## config.mk

```make
export PLATFORM = asap7
export DESIGN_NAME = fetch_queue_flat
export DESIGN_NICKNAME = d
export VERILOG_FILES = /design/src/rtl/fetch_queue_if.sv /design/src/rtl/fetch_queue.sv /design/src/flat_wrapper.sv
export SDC_FILE = /design/constraint.sdc
export NUM_CORES = 1
export LEC_CHECK = 0
export ABC_AREA = 1
export BUFFER_PORTS_ARGS = -buffer_cell BUFx2_ASAP7_75t_R
export CORE_MARGIN = 2
export CORE_UTILIZATION = 36
export CORNER = TC
export CTS_CLUSTER_DIAMETER = 20
export DETAILED_ROUTE_END_ITERATION = 8
export PLACE_DENSITY = 0.64
export SETUP_SLACK_MARGIN = 30.0
export SLEW_MARGIN = 40
export SYNTH_ARGS = -nofsm -noshare
export SYNTH_HDL_FRONTEND = slang
export SYNTH_SLANG_ARGS = --single-unit
```

## constraint.sdc

```tcl
# times in ps, capacitances in fF
create_clock -name CLK -period 560 [get_ports CLK]
set_input_delay 112 -clock CLK [delete_from_list [all_inputs] [get_ports CLK]]
set_output_delay 112 -clock CLK [all_outputs]
set_load 1 [all_outputs]
```

## src/rtl/fetch_queue_if.sv

```systemverilog
// fetch_queue_if: fetch/decode handshake bundle for the prefetch queue
interface fetch_queue_if #(parameter int IW = 9, parameter int AW = 16, parameter int DEPTH = 2);
  logic [AW-1:0] instr_addr;
  logic [IW-1:0] instr_in;
  logic fetch_valid;
  logic flush_ctrl;
  logic dec_ready;
  logic [IW-1:0] instr_out;
  logic [AW-1:0] pc_out;
  logic instr_valid;
  logic fetch_stall;
  logic halted;
  logic [$clog2(DEPTH+1)-1:0] count;
  modport slave(
    input instr_addr, instr_in, fetch_valid, flush_ctrl, dec_ready,
    output instr_out, pc_out, instr_valid, fetch_stall, halted, count
  );
  modport master(
    output instr_addr, instr_in, fetch_valid, flush_ctrl, dec_ready,
    input instr_out, pc_out, instr_valid, fetch_stall, halted, count
  );
endinterface

```

## src/rtl/fetch_queue.sv

```systemverilog
// fetch_queue: prefetch FIFO between instruction fetch and decode with flush and sticky halt
module fetch_queue #(
  parameter int IW = 9,
  parameter int AW = 16,
  parameter int DEPTH = 2,
  parameter logic [IW-1:0] HALT_WORD = 9'h1FF
) (
  input logic CLK,
  input logic reset_ctrl_n,
  fetch_queue_if.slave q
);
  localparam int PW = DEPTH > 1 ? $clog2(DEPTH) : 1;
  localparam int CW = $clog2(DEPTH + 1);
  typedef enum logic {RUN, HALTED} state_t;
  state_t state;
  logic [AW-1:0] addr_mem [DEPTH];
  logic [IW-1:0] word_mem [DEPTH];
  logic [PW-1:0] wr_ptr, rd_ptr;
  logic [CW-1:0] cnt;
  logic push, pop;
  function automatic logic [PW-1:0] inc(input logic [PW-1:0] p);
    return p == PW'(DEPTH - 1) ? '0 : p + 1'b1;
  endfunction
  assign q.instr_valid = cnt != '0 && state == RUN;
  assign q.fetch_stall = cnt == CW'(DEPTH) || state == HALTED;
  assign q.halted = state == HALTED;
  assign q.count = cnt;
  assign q.instr_out = word_mem[rd_ptr];
  assign q.pc_out = addr_mem[rd_ptr];
  assign push = q.fetch_valid && !q.fetch_stall && !q.flush_ctrl && state == RUN;
  assign pop = q.instr_valid && q.dec_ready;
  always_ff @(posedge CLK) begin
    if (!reset_ctrl_n) begin
      state <= RUN;
      cnt <= '0;
      wr_ptr <= '0;
      rd_ptr <= '0;
      for (int i = 0; i < DEPTH; i++) begin
        addr_mem[i] <= '0;
        word_mem[i] <= '0;
      end
    end else if (state == RUN) begin
      if (push) begin
        addr_mem[wr_ptr] <= q.instr_addr;
        word_mem[wr_ptr] <= q.instr_in;
        wr_ptr <= inc(wr_ptr);
      end
      if (pop && q.instr_out == HALT_WORD) begin
        state <= HALTED;
        cnt <= '0;
      end else if (q.flush_ctrl) begin
        cnt <= '0;
        rd_ptr <= wr_ptr;
      end else begin
        if (pop) rd_ptr <= inc(rd_ptr);
        cnt <= cnt + CW'(push) - CW'(pop);
      end
    end
  end
endmodule

```

## src/flat_wrapper.sv

```systemverilog
// flat-port wrapper written by rule: the top's interface ports become plain ports
module fetch_queue_flat 
#(
  parameter int IW = 9,
  parameter int AW = 16,
  parameter int DEPTH = 2,
  parameter logic [IW-1:0] HALT_WORD = 9'h1FF
)
  (CLK, reset_ctrl_n, q_instr_addr, q_instr_in, q_fetch_valid, q_flush_ctrl, q_dec_ready, q_instr_out, q_pc_out, q_instr_valid, q_fetch_stall, q_halted, q_count);
  fetch_queue_if #(.IW(IW), .AW(AW), .DEPTH(DEPTH)) q_i ();
  input logic CLK;
  input logic reset_ctrl_n;
  input wire logic [$bits(q_i.instr_addr)-1:0] q_instr_addr;
  input wire logic [$bits(q_i.instr_in)-1:0] q_instr_in;
  input wire logic [$bits(q_i.fetch_valid)-1:0] q_fetch_valid;
  input wire logic [$bits(q_i.flush_ctrl)-1:0] q_flush_ctrl;
  input wire logic [$bits(q_i.dec_ready)-1:0] q_dec_ready;
  output wire logic [$bits(q_i.instr_out)-1:0] q_instr_out;
  output wire logic [$bits(q_i.pc_out)-1:0] q_pc_out;
  output wire logic [$bits(q_i.instr_valid)-1:0] q_instr_valid;
  output wire logic [$bits(q_i.fetch_stall)-1:0] q_fetch_stall;
  output wire logic [$bits(q_i.halted)-1:0] q_halted;
  output wire logic [$bits(q_i.count)-1:0] q_count;
  assign q_i.instr_addr = q_instr_addr;
  assign q_i.instr_in = q_instr_in;
  assign q_i.fetch_valid = q_fetch_valid;
  assign q_i.flush_ctrl = q_flush_ctrl;
  assign q_i.dec_ready = q_dec_ready;
  assign q_instr_out = q_i.instr_out;
  assign q_pc_out = q_i.pc_out;
  assign q_instr_valid = q_i.instr_valid;
  assign q_fetch_stall = q_i.fetch_stall;
  assign q_halted = q_i.halted;
  assign q_count = q_i.count;
  fetch_queue #(.IW(IW), .AW(AW), .DEPTH(DEPTH), .HALT_WORD(HALT_WORD)) u_core (.CLK(CLK), .reset_ctrl_n(reset_ctrl_n), .q(q_i));
endmodule
```

* Word level (Yosys, flattened, before mapping) *
Memories as Yosys holds them, arrays and structs flattened. A register that Yosys moved wholly into a read port is not among the register bits.
Index checks and enable logic that the tools add are counted.

word-level totals
  memories = 2
  bits in registers = 5
  output and inout bits = 30
  RAM bits = 50
  logic and storage cells = 52

memory list
  name             depth  bits a word  read ports  clocked after Yosys merged registers in  write ports  RTL line           source
  u_core.addr_mem  2      16           1           1                                        2            fetch_queue.sv:16  logic [AW-1:0] addr_mem [DEPTH];
  u_core.word_mem  2      9            1           1                                        2            fetch_queue.sv:17  logic [IW-1:0] word_mem [DEPTH];

cells by class
  $add $sub $neg = 4
  multiplexer cells = 23
  equal/unequal tests = 2
  bitwise gates (word level) = 2
  reduce and logical (&&, ||, !) cells = 15

operators with widths
  operator                                     count
  1-bit 2-to-1 mux                             19
  16-bit 2-to-1 mux                            1
  16-bit OR reduction                          1
  9-bit == test (second input constant)        1
  9-bit 2-to-1 mux                             1
  9-bit OR reduction                           1
  1-bit logical AND                            6
  2-bit 2-to-1 mux                             2
  2-bit nonzero test                           2
  3-bit AND reduction                          1
  1-bit adder (second input constant)          2
  2-bit by 1-bit adder with 2-bit output       1
  2-bit == test (second input constant)        1
  1-bit zero test                              2
  1-bit inverter                               2
  2-bit AND reduction                          1
  2-bit by 1-bit subtractor with 2-bit output  1
  1-bit logical OR                             1

* Depth between registers and ports, before layout *
Gate-level depths: netlist (run 1).

  depth after elaboration = 12
  depth in mapped cells = 9
  depth with buffers taken out = 9

* Worst setup path before layout (run 1) *
Ideal clock, no wire load.

  path type = input to register
  start = input q_flush_ctrl
  end = memory u_core.word_mem[0][0]
  data required time = 541.3 ps
  slack = 253.3 ps
  path buffers = 2
  stages = 7
  arrival = 288.0 ps
  cells stage by stage = INVx1 > NAND2x1 > NOR2x2 > AND3x1 > BUFx6f > BUFx2 > AO22x2

RTL lines
  what                RTL line            source
  start: declaration  flat_wrapper.sv:16  input wire logic [$bits(q_i.flush_ctrl)-1:0] q_flush_ctrl;
  end: declaration    fetch_queue.sv:17

==> results_dict.tcl, run 1 <==
set metrics [dict create \
    outcome "completed" \
    wirelength_m2_um 297 \
    rows 37 \
    rsz0062_at_grt "false" \
    fillCellCount 516 \
    postCtsSetupBuffers 0 \
    wire_per_inst_um 1.82 \
    track_usage_pct 4.58 \
    synth_cell_type_count 23 \
    seqPwrFrac_pct 56.4 \
    insertedDiodeCount 0 \
    ios 60 \
    ys_warn_count 1 \
    multiInputGateArea_um2 16.8 \
    p_leak_nw 37.2 \
    fin_crit_ps 463 \
    tns_ps 0 \
    cp_slowest_stage_delay_ps 140 \
    wl_m4_um 85 \
    drtPass1Iterations 3 \
    die_h_um 14.2 \
    drv_slew 0 \
    cp_data_required_time_ps 448 \
    p_per_area_mw_per_mm2 5210 \
    avgSynthCellArea_um2 0.128 \
    ys_ff_latch 56 \
    clkLatencyLatePin_ps 60 \
    synthAdderAreaFrac_pct 0 \
    synth_comb_area_leader "compound AO/OA/AOI/OAI gates" \
    slew_headroom_pct 45.6 \
    htreeDepth 2 \
    vias 2580 \
    cts_tree "built" \
    tightest_slew_ps 174 \
    max_freq_mhz 2160 \
    gp_congestion 0.516 \
    crit_path_top_delay_cell "DFFHQNx2" \
    drv_cap 0 \
    p_int_mw 0.169 \
    cts-hold-fix-buffers 0 \
    cts_num_sinks 56 \
    mappedNetlistArea_um2 37.4 \
    io_buffers 59 \
    clock-root-buffer "BUFx2" \
    place_inst 410 \
    grt_max_degree 37 \
    swShare_pct 25.4 \
    ant_nets 0 \
    path_common_cell "NAND2x1" \
    worstSetupPathType "register to primary output" \
    initial_core_util_pct 37.1 \
    seq_area_frac_synth_pct 43.6 \
    dr_wl_m3_um 338 \
    layout.nets 373 \
    p_switching_mw 0.0575 \
    crit_path_start_kind "register" \
    setup_viol 0 \
    drive_gt1_share_pct 29.4 \
    syn_inst 293 \
    vias_per_cell 6.17 \
    synth_xor_area_share_pct 0.857 \
    dieWidth_um 14.2 \
    ctsResizeCount 0 \
    endpoint_kind "primary output" \
    grt.overflow.total 0 \
    final-instance-count-excl-fill 418 \
    drc 0 \
    first_iter_violations 65 \
    drt_wl_total_um 759 \
    grt_pass1_wl_um 1180 \
    yosys.area_share.simple_pct 17.3 \
    core_um2 101 \
    grt_pass1_vias 2343 \
    cts_made_buffers 5 \
    crit_path_max_fanout 36 \
    synthesis.nets 323 \
    hold_violations 0 \
    crit_arrival_ps 351 \
    clkTransAtPathRegs_ps 50 \
    dieArea_um2 202 \
    path_cells "INVx1 > NAND2x1 > NAND2x1 > BUFx2" \
    hpwlAfterDp_um 553 \
    finClkSkew_ps 6.62 \
    min_period_over_period_pct 82.7 \
    syn2layout_area_growth_pct 16.3 \
    p_comb_share_pct 13.2 \
    pwr-share-clk_pct 30.4 \
    ff_latch_area_um2 16.3 \
    peakVddDrop_uv 1620 \
    holdCritPathClass "register to register" \
    clockBufferDepth 2 \
    synth_compound_area_share_pct 26.8 \
]
[power by group through the flow]
stage / clock (mW) / sequential (mW) / combinational, mW
after floorplan: 0 / 0.131 / 0.0239
after global placement: 0 / 0.134 / 0.0302
after detailed placement: 0 / 0.134 / 0.0304
after CTS: 0.0691 / 0.128 / 0.0304
after global routing: 0.0731 / 0.128 / 0.0319
final: 0.0689 / 0.128 / 0.0299
[cell type report]
class | count | area share [%]
repair buffers | 61 | 10.3
well taps | 74 | 4.96
inverters | 62 | 6.36
clock buffers | 8 | 2.28
flip-flops and latches | 56 | 37.5
multi-input cells | 157 | 38.6
[state kept, by name (all words and copies together) (netlist names), named ones only]
name / cells
u_core.addr_mem: 32
u_core.q.count: 2
u_core.q.halted: 1
u_core.rd_ptr: 1
u_core.word_mem: 18
u_core.wr_ptr: 1
[cells in the final DEF (no fill, tap or decap)]
cell and n:
AO21x1 22, DFFHQNx1 55, NAND2x1 30, AO22x2 20
INVx3 1, AO21x2 1, XOR2x2 2, AOI21x1 7
NAND3x1 4, AND3x1 1, BUFx4f 1, OAI21x1 5
AND4x1 1, AO32x1 25, BUFx2 65, OA21x2 1
INVx2 2, NOR2x1 29, AO22x1 5, AND2x2 2
BUFx24 1, BUFx3 2, NOR2x2 2, DFFHQNx2 1
INVx1 59
[logic make-up after synthesis]
kind of cell    after synthesis
compound gates               86
buf+inv                      80
simple gates                 69
flops                        56
xor+xnor                      2
[critical path, delay by kind of cell, from the launching register on]
kind	cells	cell delay, ps
simple gates	2	50
buf+inv	2	97
flops	1	140
[per-layer routing]
metal	part of all wire (%)	track usage, %	vias to the layer above
M1	-	-	1066
M2	39	10.4	1332
M3	45	8.26	148
M4	11	2.12	34
M5	5.0	1.73	0
M6	0	0	0
M7	0	0	-
[synthesized netlist by cell type (all sizes together)]
cell | count | share of area [%]
AOI21 | 7 | 2.2
INV | 62 | 7.4
AO21 | 23 | 5.4
NAND2 | 30 | 7.0
OAI21 | 5 | 1.6
NAND3 | 4 | 1.7
XOR2 | 2 | 0.86
AND4 | 1 | 0.27
NOR2 | 31 | 7.6
AND2 | 2 | 0.47
AO22 | 25 | 9.5
BUF | 18 | 4.1
AND3 | 1 | 0.23
OA21 | 1 | 0.27
AO32 | 25 | 7.8
DFFHQN | 56 | 44
[stage by stage]
step	power [mW]	hold WS (ps)	instance area (µm²)	util [%]	setup slack, ps
after floorplan	0.155	62.1	37.4	-	253
after global placement	0.164	63.5	42.5	42.2	143
after detailed placement	0.164	63.5	42.5	42.2	140
after CTS	0.228	62.1	43.5	43.2	96.3
after global routing	0.234	61.7	43.5	43.2	75.7
final	0.227	61.7	43.5	43.2	97.1
[worst paths after layout]
kind | slack (ps) | start | cells past startpoint | end
setup / recovery | 97 | register | 4 | q_instr_out[0]
hold / removal | 62 | u_core.addr_mem[0][10] | 2 | u_core.addr_mem[0][10]
setup reg to reg | 174 | register | 8 | u_core.rd_ptr
hold reg to reg | 62 | u_core.addr_mem[0][10] | 2 | u_core.addr_mem[0][10]
Power figures use the tool's default switching activity.
==> inputs of run 2 (changes only) <==
--- a/config.mk
+++ b/config.mk
@@ -12,7 +12,7 @@
 export CORNER = TC
 export CTS_CLUSTER_DIAMETER = 20
 export DETAILED_ROUTE_END_ITERATION = 8
-export PLACE_DENSITY = 0.64
+export PLACE_DENSITY = 0.66
 export SETUP_SLACK_MARGIN = 30.0
 export SLEW_MARGIN = 40
 export SYNTH_ARGS = -nofsm -noshare
==> constraint.sdc (replaced) <==
# times in ps, capacitances in fF
create_clock -name CLK -period 422 [get_ports CLK]
set_input_delay 84.4 -clock CLK [delete_from_list [all_inputs] [get_ports CLK]]
set_output_delay 84.4 -clock CLK [all_outputs]
set_load 1 [all_outputs]
==> run 2 against run 1 <==
  * Register-to-register slack worse by 86 ps
  * Global-route usage is 0.16 points higher
  * Highest routed layer unchanged
  * Sequential power is 31% higher
  * Wire length rose by 2.4%
  * Cell area is 1.3% higher
  * Clock skew down 0.12 ps
  * Combinational power increased by 46%
  * Largest power group unchanged
  * Final cell count up 1.2%
==> results_dict.tcl, run 2 (same netlist as run 1, synthesis figures left out) <==
set metrics [dict create \
    outcome "completed" \
    cts_num_sinks 56 \
    grt_pass1_vias 2545 \
    path_cells "BUFx3 > NOR2x1 > AO21x1 > BUFx2" \
    crit_path_start_kind "register" \
    dieArea_um2 202 \
    drt_wl_total_um 777 \
    grt_max_degree 29 \
    grt_pass1_wl_um 1230 \
    p_per_area_mw_per_mm2 6990 \
    syn2layout_area_growth_pct 17.8 \
    p_leak_nw 38.3 \
    setup_viol 0 \
    tns_ps 0 \
    crit_path_top_delay_cell "DFFHQNx2" \
    drive_gt1_share_pct 30.4 \
    reg2regPathDepth 6 \
    layout_commonest_cell "BUFx2" \
    slew_headroom_pct 51.1 \
    holdCritPathClass "input pin to register" \
    htreeDepth 2 \
    cp.depth 4 \
    path_delay_family "flip-flops" \
    timing.final.ws_setup_ps 70.5 \
    critPathBufInv 2 \
    largest-register "u_core.addr_mem" \
    track_usage_pct 4.74 \
    vias 2595 \
    largest_reg_flops 32 \
    cp_data_required_time_ps 338 \
    core_um2 101 \
    place_ws_ps 65.5 \
    drtPass1Iterations 4 \
    rsz0062_at_grt "false" \
    endpoint "q_pc_out[1]" \
    finClkSkew_ps 6.50 \
    hold_violations 0 \
    drc 0 \
    crit_arrival_ps 267 \
    insertedDiodeCount 0 \
    io_buffers 59 \
    wire_per_inst_um 1.84 \
    min_period_over_period_pct 83.3 \
    clockBufferDepth 2 \
    layout_common_cells "BUFx2 (64), INVx1 (59), DFFHQNx1 (55), NAND2x1 (30), NOR2x1 (29)" \
    r2r_start "u_core.q.halted" \
    clock-root-buffer "BUFx2" \
    cts-hold-fix-buffers 0 \
    crit_path_max_fanout 23 \
    layout.nets 378 \
    r2r_end "u_core.addr_mem[0][4]" \
    ant_nets 0 \
    gp_congestion 0.530 \
    max_freq_mhz 2850 \
    ios 60 \
    cts_tree "built" \
    rrSetupSlack_ps 88 \
    fillCellCount 554 \
    drv_slew 0 \
    clkLatencyLatePin_ps 61 \
    dieWidth_um 14.2 \
    rows 37 \
    cp_slowest_stage_delay_ps 81 \
    initial_core_util_pct 37.1 \
    drv_cap 0 \
    peakVddDrop_uv 2140 \
    worstSetupPathType "register to primary output" \
    vias_per_cell 6.13 \
    cts_made_buffers 5 \
    endpoint_kind "primary output" \
    first_iter_violations 74 \
    clkTransAtPathRegs_ps 52 \
    hpwlAfterDp_um 581 \
    grt.overflow.total 0 \
    fin_crit_ps 351 \
    die_h_um 14.2 \
    tightest_slew_ps 156 \
]
-- run 2: worst reg2reg max path, stage by stage (launching register included) --
cell and delay (ps):
DFFHQNx1 78, INVx3 22, AO21x2 35, NOR2x2 41, AND3x1 60, BUFx3 47, AO22x1 38
-- run 2: area by class of cell --
class / instances / area (µm²) / area share (%)
multi-input cells: 157 / 16.8 / 38.1
flip-flops and latches: 56 / 16.3 / 37.0
repair buffers: 66 / 4.97 / 11.3
inverters: 62 / 2.77 / 6.28
well taps: 74 / 2.16 / 4.89
clock buffers: 7 / 1.01 / 2.28
clock inverters: 1 / 0.0729 / 0.165
-- run 2: what timing repair did --
action | in CTS | in global routing
setup endpoints to repair | 0 | 9
setup buffers | 0 | 4
gates resized for setup | 0 | 0
-- run 2: layer usage --
metal / part of all wire (%) / global-route usage, % / wire, µm
M3: 46 / 9.26 / 358
M5: 5.3 / 1.93 / 41
M7: 0 / 0 / 0
M6: 0 / 0 / 0
M2: 39 / 9.70 / 300
M4: 9.9 / 2.30 / 77
-- run 2: through the flow --
stage | total power [mW] | std cells | hold WS [ps] | util, % | instance area, µm²
after CTS | 0.309 | 419 | 35.7 | 43.3 | 43.7
final | 0.309 | 423 | 36.2 | 43.7 | 44.1
after global routing | 0.317 | 423 | 33.5 | 43.7 | 44.1
after floorplan | 0.206 | 293 | 62.1 | - | 37.4
after global placement | 0.217 | 411 | 63.1 | 42.3 | 42.6
after detailed placement | 0.218 | 411 | 63.4 | 42.3 | 42.6
-- run 2: worst min path at each step --
stage	startpoint	to	slack, ps	depth (start not counted)
after global routing	q_instr_addr[6]	u_core.addr_mem[0][6]	34	2
after floorplan	u_core.addr_mem[0][10]	u_core.addr_mem[0][10]	62	2
final	q_instr_addr[10]	u_core.addr_mem[0][10]	36	2
after detailed placement	u_core.addr_mem[0][8]	u_core.addr_mem[0][8]	63	2
after CTS	q_instr_addr[10]	u_core.addr_mem[0][10]	36	2
after global placement	u_core.rd_ptr	register	63	3
-- run 2: power breakdown --
| group | leakage (nW) | internal, mW | switching (mW) |
|---|---|---|---|
| clock network | 1.44 | 0.0466 | 0.0507 |
| registers | 12.4 | 0.164 | 0.00317 |
| logic | 24.5 | 0.0193 | 0.0244 |
==> inputs of run 3 (changes only) <==
--- a/config.mk
+++ b/config.mk
@@ -5,14 +5,14 @@
 export SDC_FILE = /design/constraint.sdc
 export NUM_CORES = 1
 export LEC_CHECK = 0
-export ABC_AREA = 1
+export ABC_AREA = 0
 export BUFFER_PORTS_ARGS = -buffer_cell BUFx2_ASAP7_75t_R
 export CORE_MARGIN = 2
 export CORE_UTILIZATION = 36
 export CORNER = TC
 export CTS_CLUSTER_DIAMETER = 20
 export DETAILED_ROUTE_END_ITERATION = 8
-export PLACE_DENSITY = 0.66
+export PLACE_DENSITY = 0.64
 export SETUP_SLACK_MARGIN = 30.0
 export SLEW_MARGIN = 40
 export SYNTH_ARGS = -nofsm -noshare
==> constraint.sdc (replaced) <==
# times in ps, capacitances in fF
create_clock -name CLK -period 350 [get_ports CLK]
set_input_delay 70 -clock CLK [delete_from_list [all_inputs] [get_ports CLK]]
set_output_delay 70 -clock CLK [all_outputs]
set_load 1 [all_outputs]
==> run 3 against run 2 <==
  * Global-route usage rose by 0.084 points
  * Sequential share of layout area fell by 1.1 points
  * Non-clock buffer count rose by 5
  * First-iteration DRC count fell by 5.4%
  * Highest routed layer unchanged
  * Wire length rose by 8.2%
  * Register-to-register slack got worse by 36 ps
  * Utilization rose by 0.40 points
  * Via count rose by 8.7%
==> results_dict.tcl, run 3 <==
set metrics [dict create \
    outcome "completed" \
    finClkSkew_ps 5.79 \
    track_usage_pct 4.82 \
    core_um2 103 \
    clkTransAtPathRegs_ps 50 \
    syn2layout_area_growth_pct 16.6 \
    synth_top_area_cell "DFFHQNx1" \
    ys.flop_type "DFFHQNx1" \
    wire_per_inst_um 1.90 \
    mappedNetlistArea_um2 39.0 \
    io_buffers 59 \
    hpwlAfterDp_um 613 \
    cp.depth 5 \
    clock-root-buffer "BUFx2" \
    cts_made_buffers 5 \
    cp_data_required_time_ps 280 \
    avgSynthCellArea_um2 0.125 \
    rsz0062_at_grt "true" \
    path_delay_family "flip-flops" \
    hold_violations 0 \
    synth_area_leaders "DFFHQNx1 (42%), AO22x1 (8.4%), OA21x2 (7.6%)" \
    fin_crit_ps 315 \
    dieWidth_um 14.4 \
    syn_inst 312 \
    clkLatencyLatePin_ps 60 \
    highest_layer "M5" \
    grt_pass1_wl_um 1310 \
    tightest_slew_ps 91.3 \
    synth_top_cells_by_count "INVx1 (58), DFFHQNx1 (56), AND3x1 (30)" \
    p_switching_mw 0.0980 \
    critPathBufInv 3 \
    slew_headroom_pct 71.5 \
    min_period_over_period_pct 90.0 \
    largest-register "u_core.addr_mem" \
    peakVddDrop_uv 2630 \
    ys_ff_latch 56 \
    wl_m4_um 78 \
    drive_gt1_share_pct 39.6 \
    drv_slew 0 \
    synth_cell_type_count 29 \
    worstSetupPathType "register to primary output" \
    fin_area_um2 45.5 \
    gp_congestion 0.533 \
    hold_ws_ps 21.4 \
    ant_nets 0 \
    layout_commonest_cell "BUFx2" \
    first_iter_violations 70 \
    max_freq_mhz 3170 \
    holdPathStages 2 \
    reg2regPathDepth 7 \
    drt_wl_total_um 841 \
    drv_cap 0 \
    tns_ps 0 \
    path_cells "BUFx6f > AND2x4 > AO21x1 > INVx1 > BUFx3" \
    grt.overflow.total 0 \
    crit_path_max_fanout 6 \
    p_comb_share_pct 19.7 \
    synth_top_area_share_pct 41.9 \
    p_per_area_mw_per_mm2 7960 \
    dieArea_um2 208 \
    largest_reg_flops 32 \
    cts_num_sinks 56 \
    insertedDiodeCount 0 \
    crit_arrival_ps 245 \
    endpoint_kind "primary output" \
    cts_tree "built" \
    clockBufferDepth 2 \
    layout.nets 398 \
    holdCritPathClass "input pin to register" \
    vias 2821 \
    synthesis.nets 342 \
    p_leak_nw 42.3 \
    synthArstFlopShare_pct 0 \
    layout_common_cells "BUFx2 (63), INVx1 (57), DFFHQNx1 (54), AND3x1 (30), OA21x2 (29)" \
    initial_core_util_pct 37.8 \
    drc 0 \
    synth.most_common_cell "INVx1" \
    crit_path_start_kind "register" \
    swShare_pct 27.1 \
    cp_slowest_stage_delay_ps 85 \
    setup_viol 0 \
    p_int_mw 0.264 \
    crit_path_top_delay_cell "DFFHQNx2" \
    dr_wl_m3_um 392 \
    rows 37 \
    die_h_um 14.4 \
    ios 60 \
    seq_area_frac_synth_pct 41.9 \
    vias_per_cell 6.37 \
    wirelength_m2_um 325 \
    placed_cell_area_um2 44.2 \
    cts-hold-fix-buffers 0 \
    drtPass1Iterations 4 \
    seqPwrFrac_pct 56.4 \
    pwr-share-clk_pct 23.9 \
    grt_max_degree 26 \
    finalCoreUtilization_pct 44.1 \
    grt_pass1_vias 2628 \
    ys_warn_count 1 \
    htreeDepth 2 \
]
run 3: cell count changes after synthesis, sizes merged, moves of 5 or more:
cell	previous run	this run
AND3	1	30
AO21	23	30
AO32	25	0
NOR2	31	2
OA21	1	29
OR2	0	5
run 3: routing by layer:
metal,vias to the layer above,track usage [%]
M7,-,0
M4,41,2.29
M6,0,0
M2,1498,10.2
M3,141,9.24
M1,1141,-
M5,0,1.86
run 3: metrics by stage:
step | std cells | power (mW) | worst slack, ps
final | 443 | 0.362 | 34.9
after floorplan | 312 | 0.259 | 73.8
after global placement | 432 | 0.282 | 46.9
after detailed placement | 432 | 0.283 | 45.0
after global routing | 443 | 0.372 | 26.9
after CTS | 441 | 0.362 | 27.2
run 3: final timing paths:
path / startpoint / slack (ps) / end
setup / recovery: register / 35 / q_instr_out[6]
hold / removal: q_instr_addr[12] / 21 / u_core.addr_mem[0][12]
setup reg to reg: register / 52 / u_core.rd_ptr
hold reg to reg: u_core.addr_mem[0][14] / 69 / u_core.addr_mem[0][14]
run 3: logic make-up after synthesis:
family                    synth area share [%]
AOI/OAI and AO/OA                         25.8
xor gates and xnor gates                 0.411
buffers and inverters                     12.6
DFF                                       41.9
and+or+nand+nor                           19.3
run 3: area by class of cell:
class,count,area [µm²]
clock buffers,7,0.598
inverters,60,2.84
flip-flops and latches,56,16.4
repair buffers,71,5.63
fillers,558,57.6
well taps,74,2.16
clock inverters,1,0.0729
multi-input cells,174,17.8
run 3: repair_timing:
action / 4_1_cts / 5_1_grt
pin swaps: 0 / 1
setup endpoints to repair: 22 / 24
gates resized for setup: 2 / 7
cloned: 0 / 0
setup buffers: 1 / 2
run 3: power groups by stage:
stage,sequential (mW),combinational [mW],clock [mW]
finish,0.204,0.0715,0.0864
global route,0.205,0.0764,0.0910
CTS,0.204,0.0705,0.0876
detailed placement,0.213,0.0692,0
global placement,0.213,0.0687,0
floorplan,0.211,0.0476,0
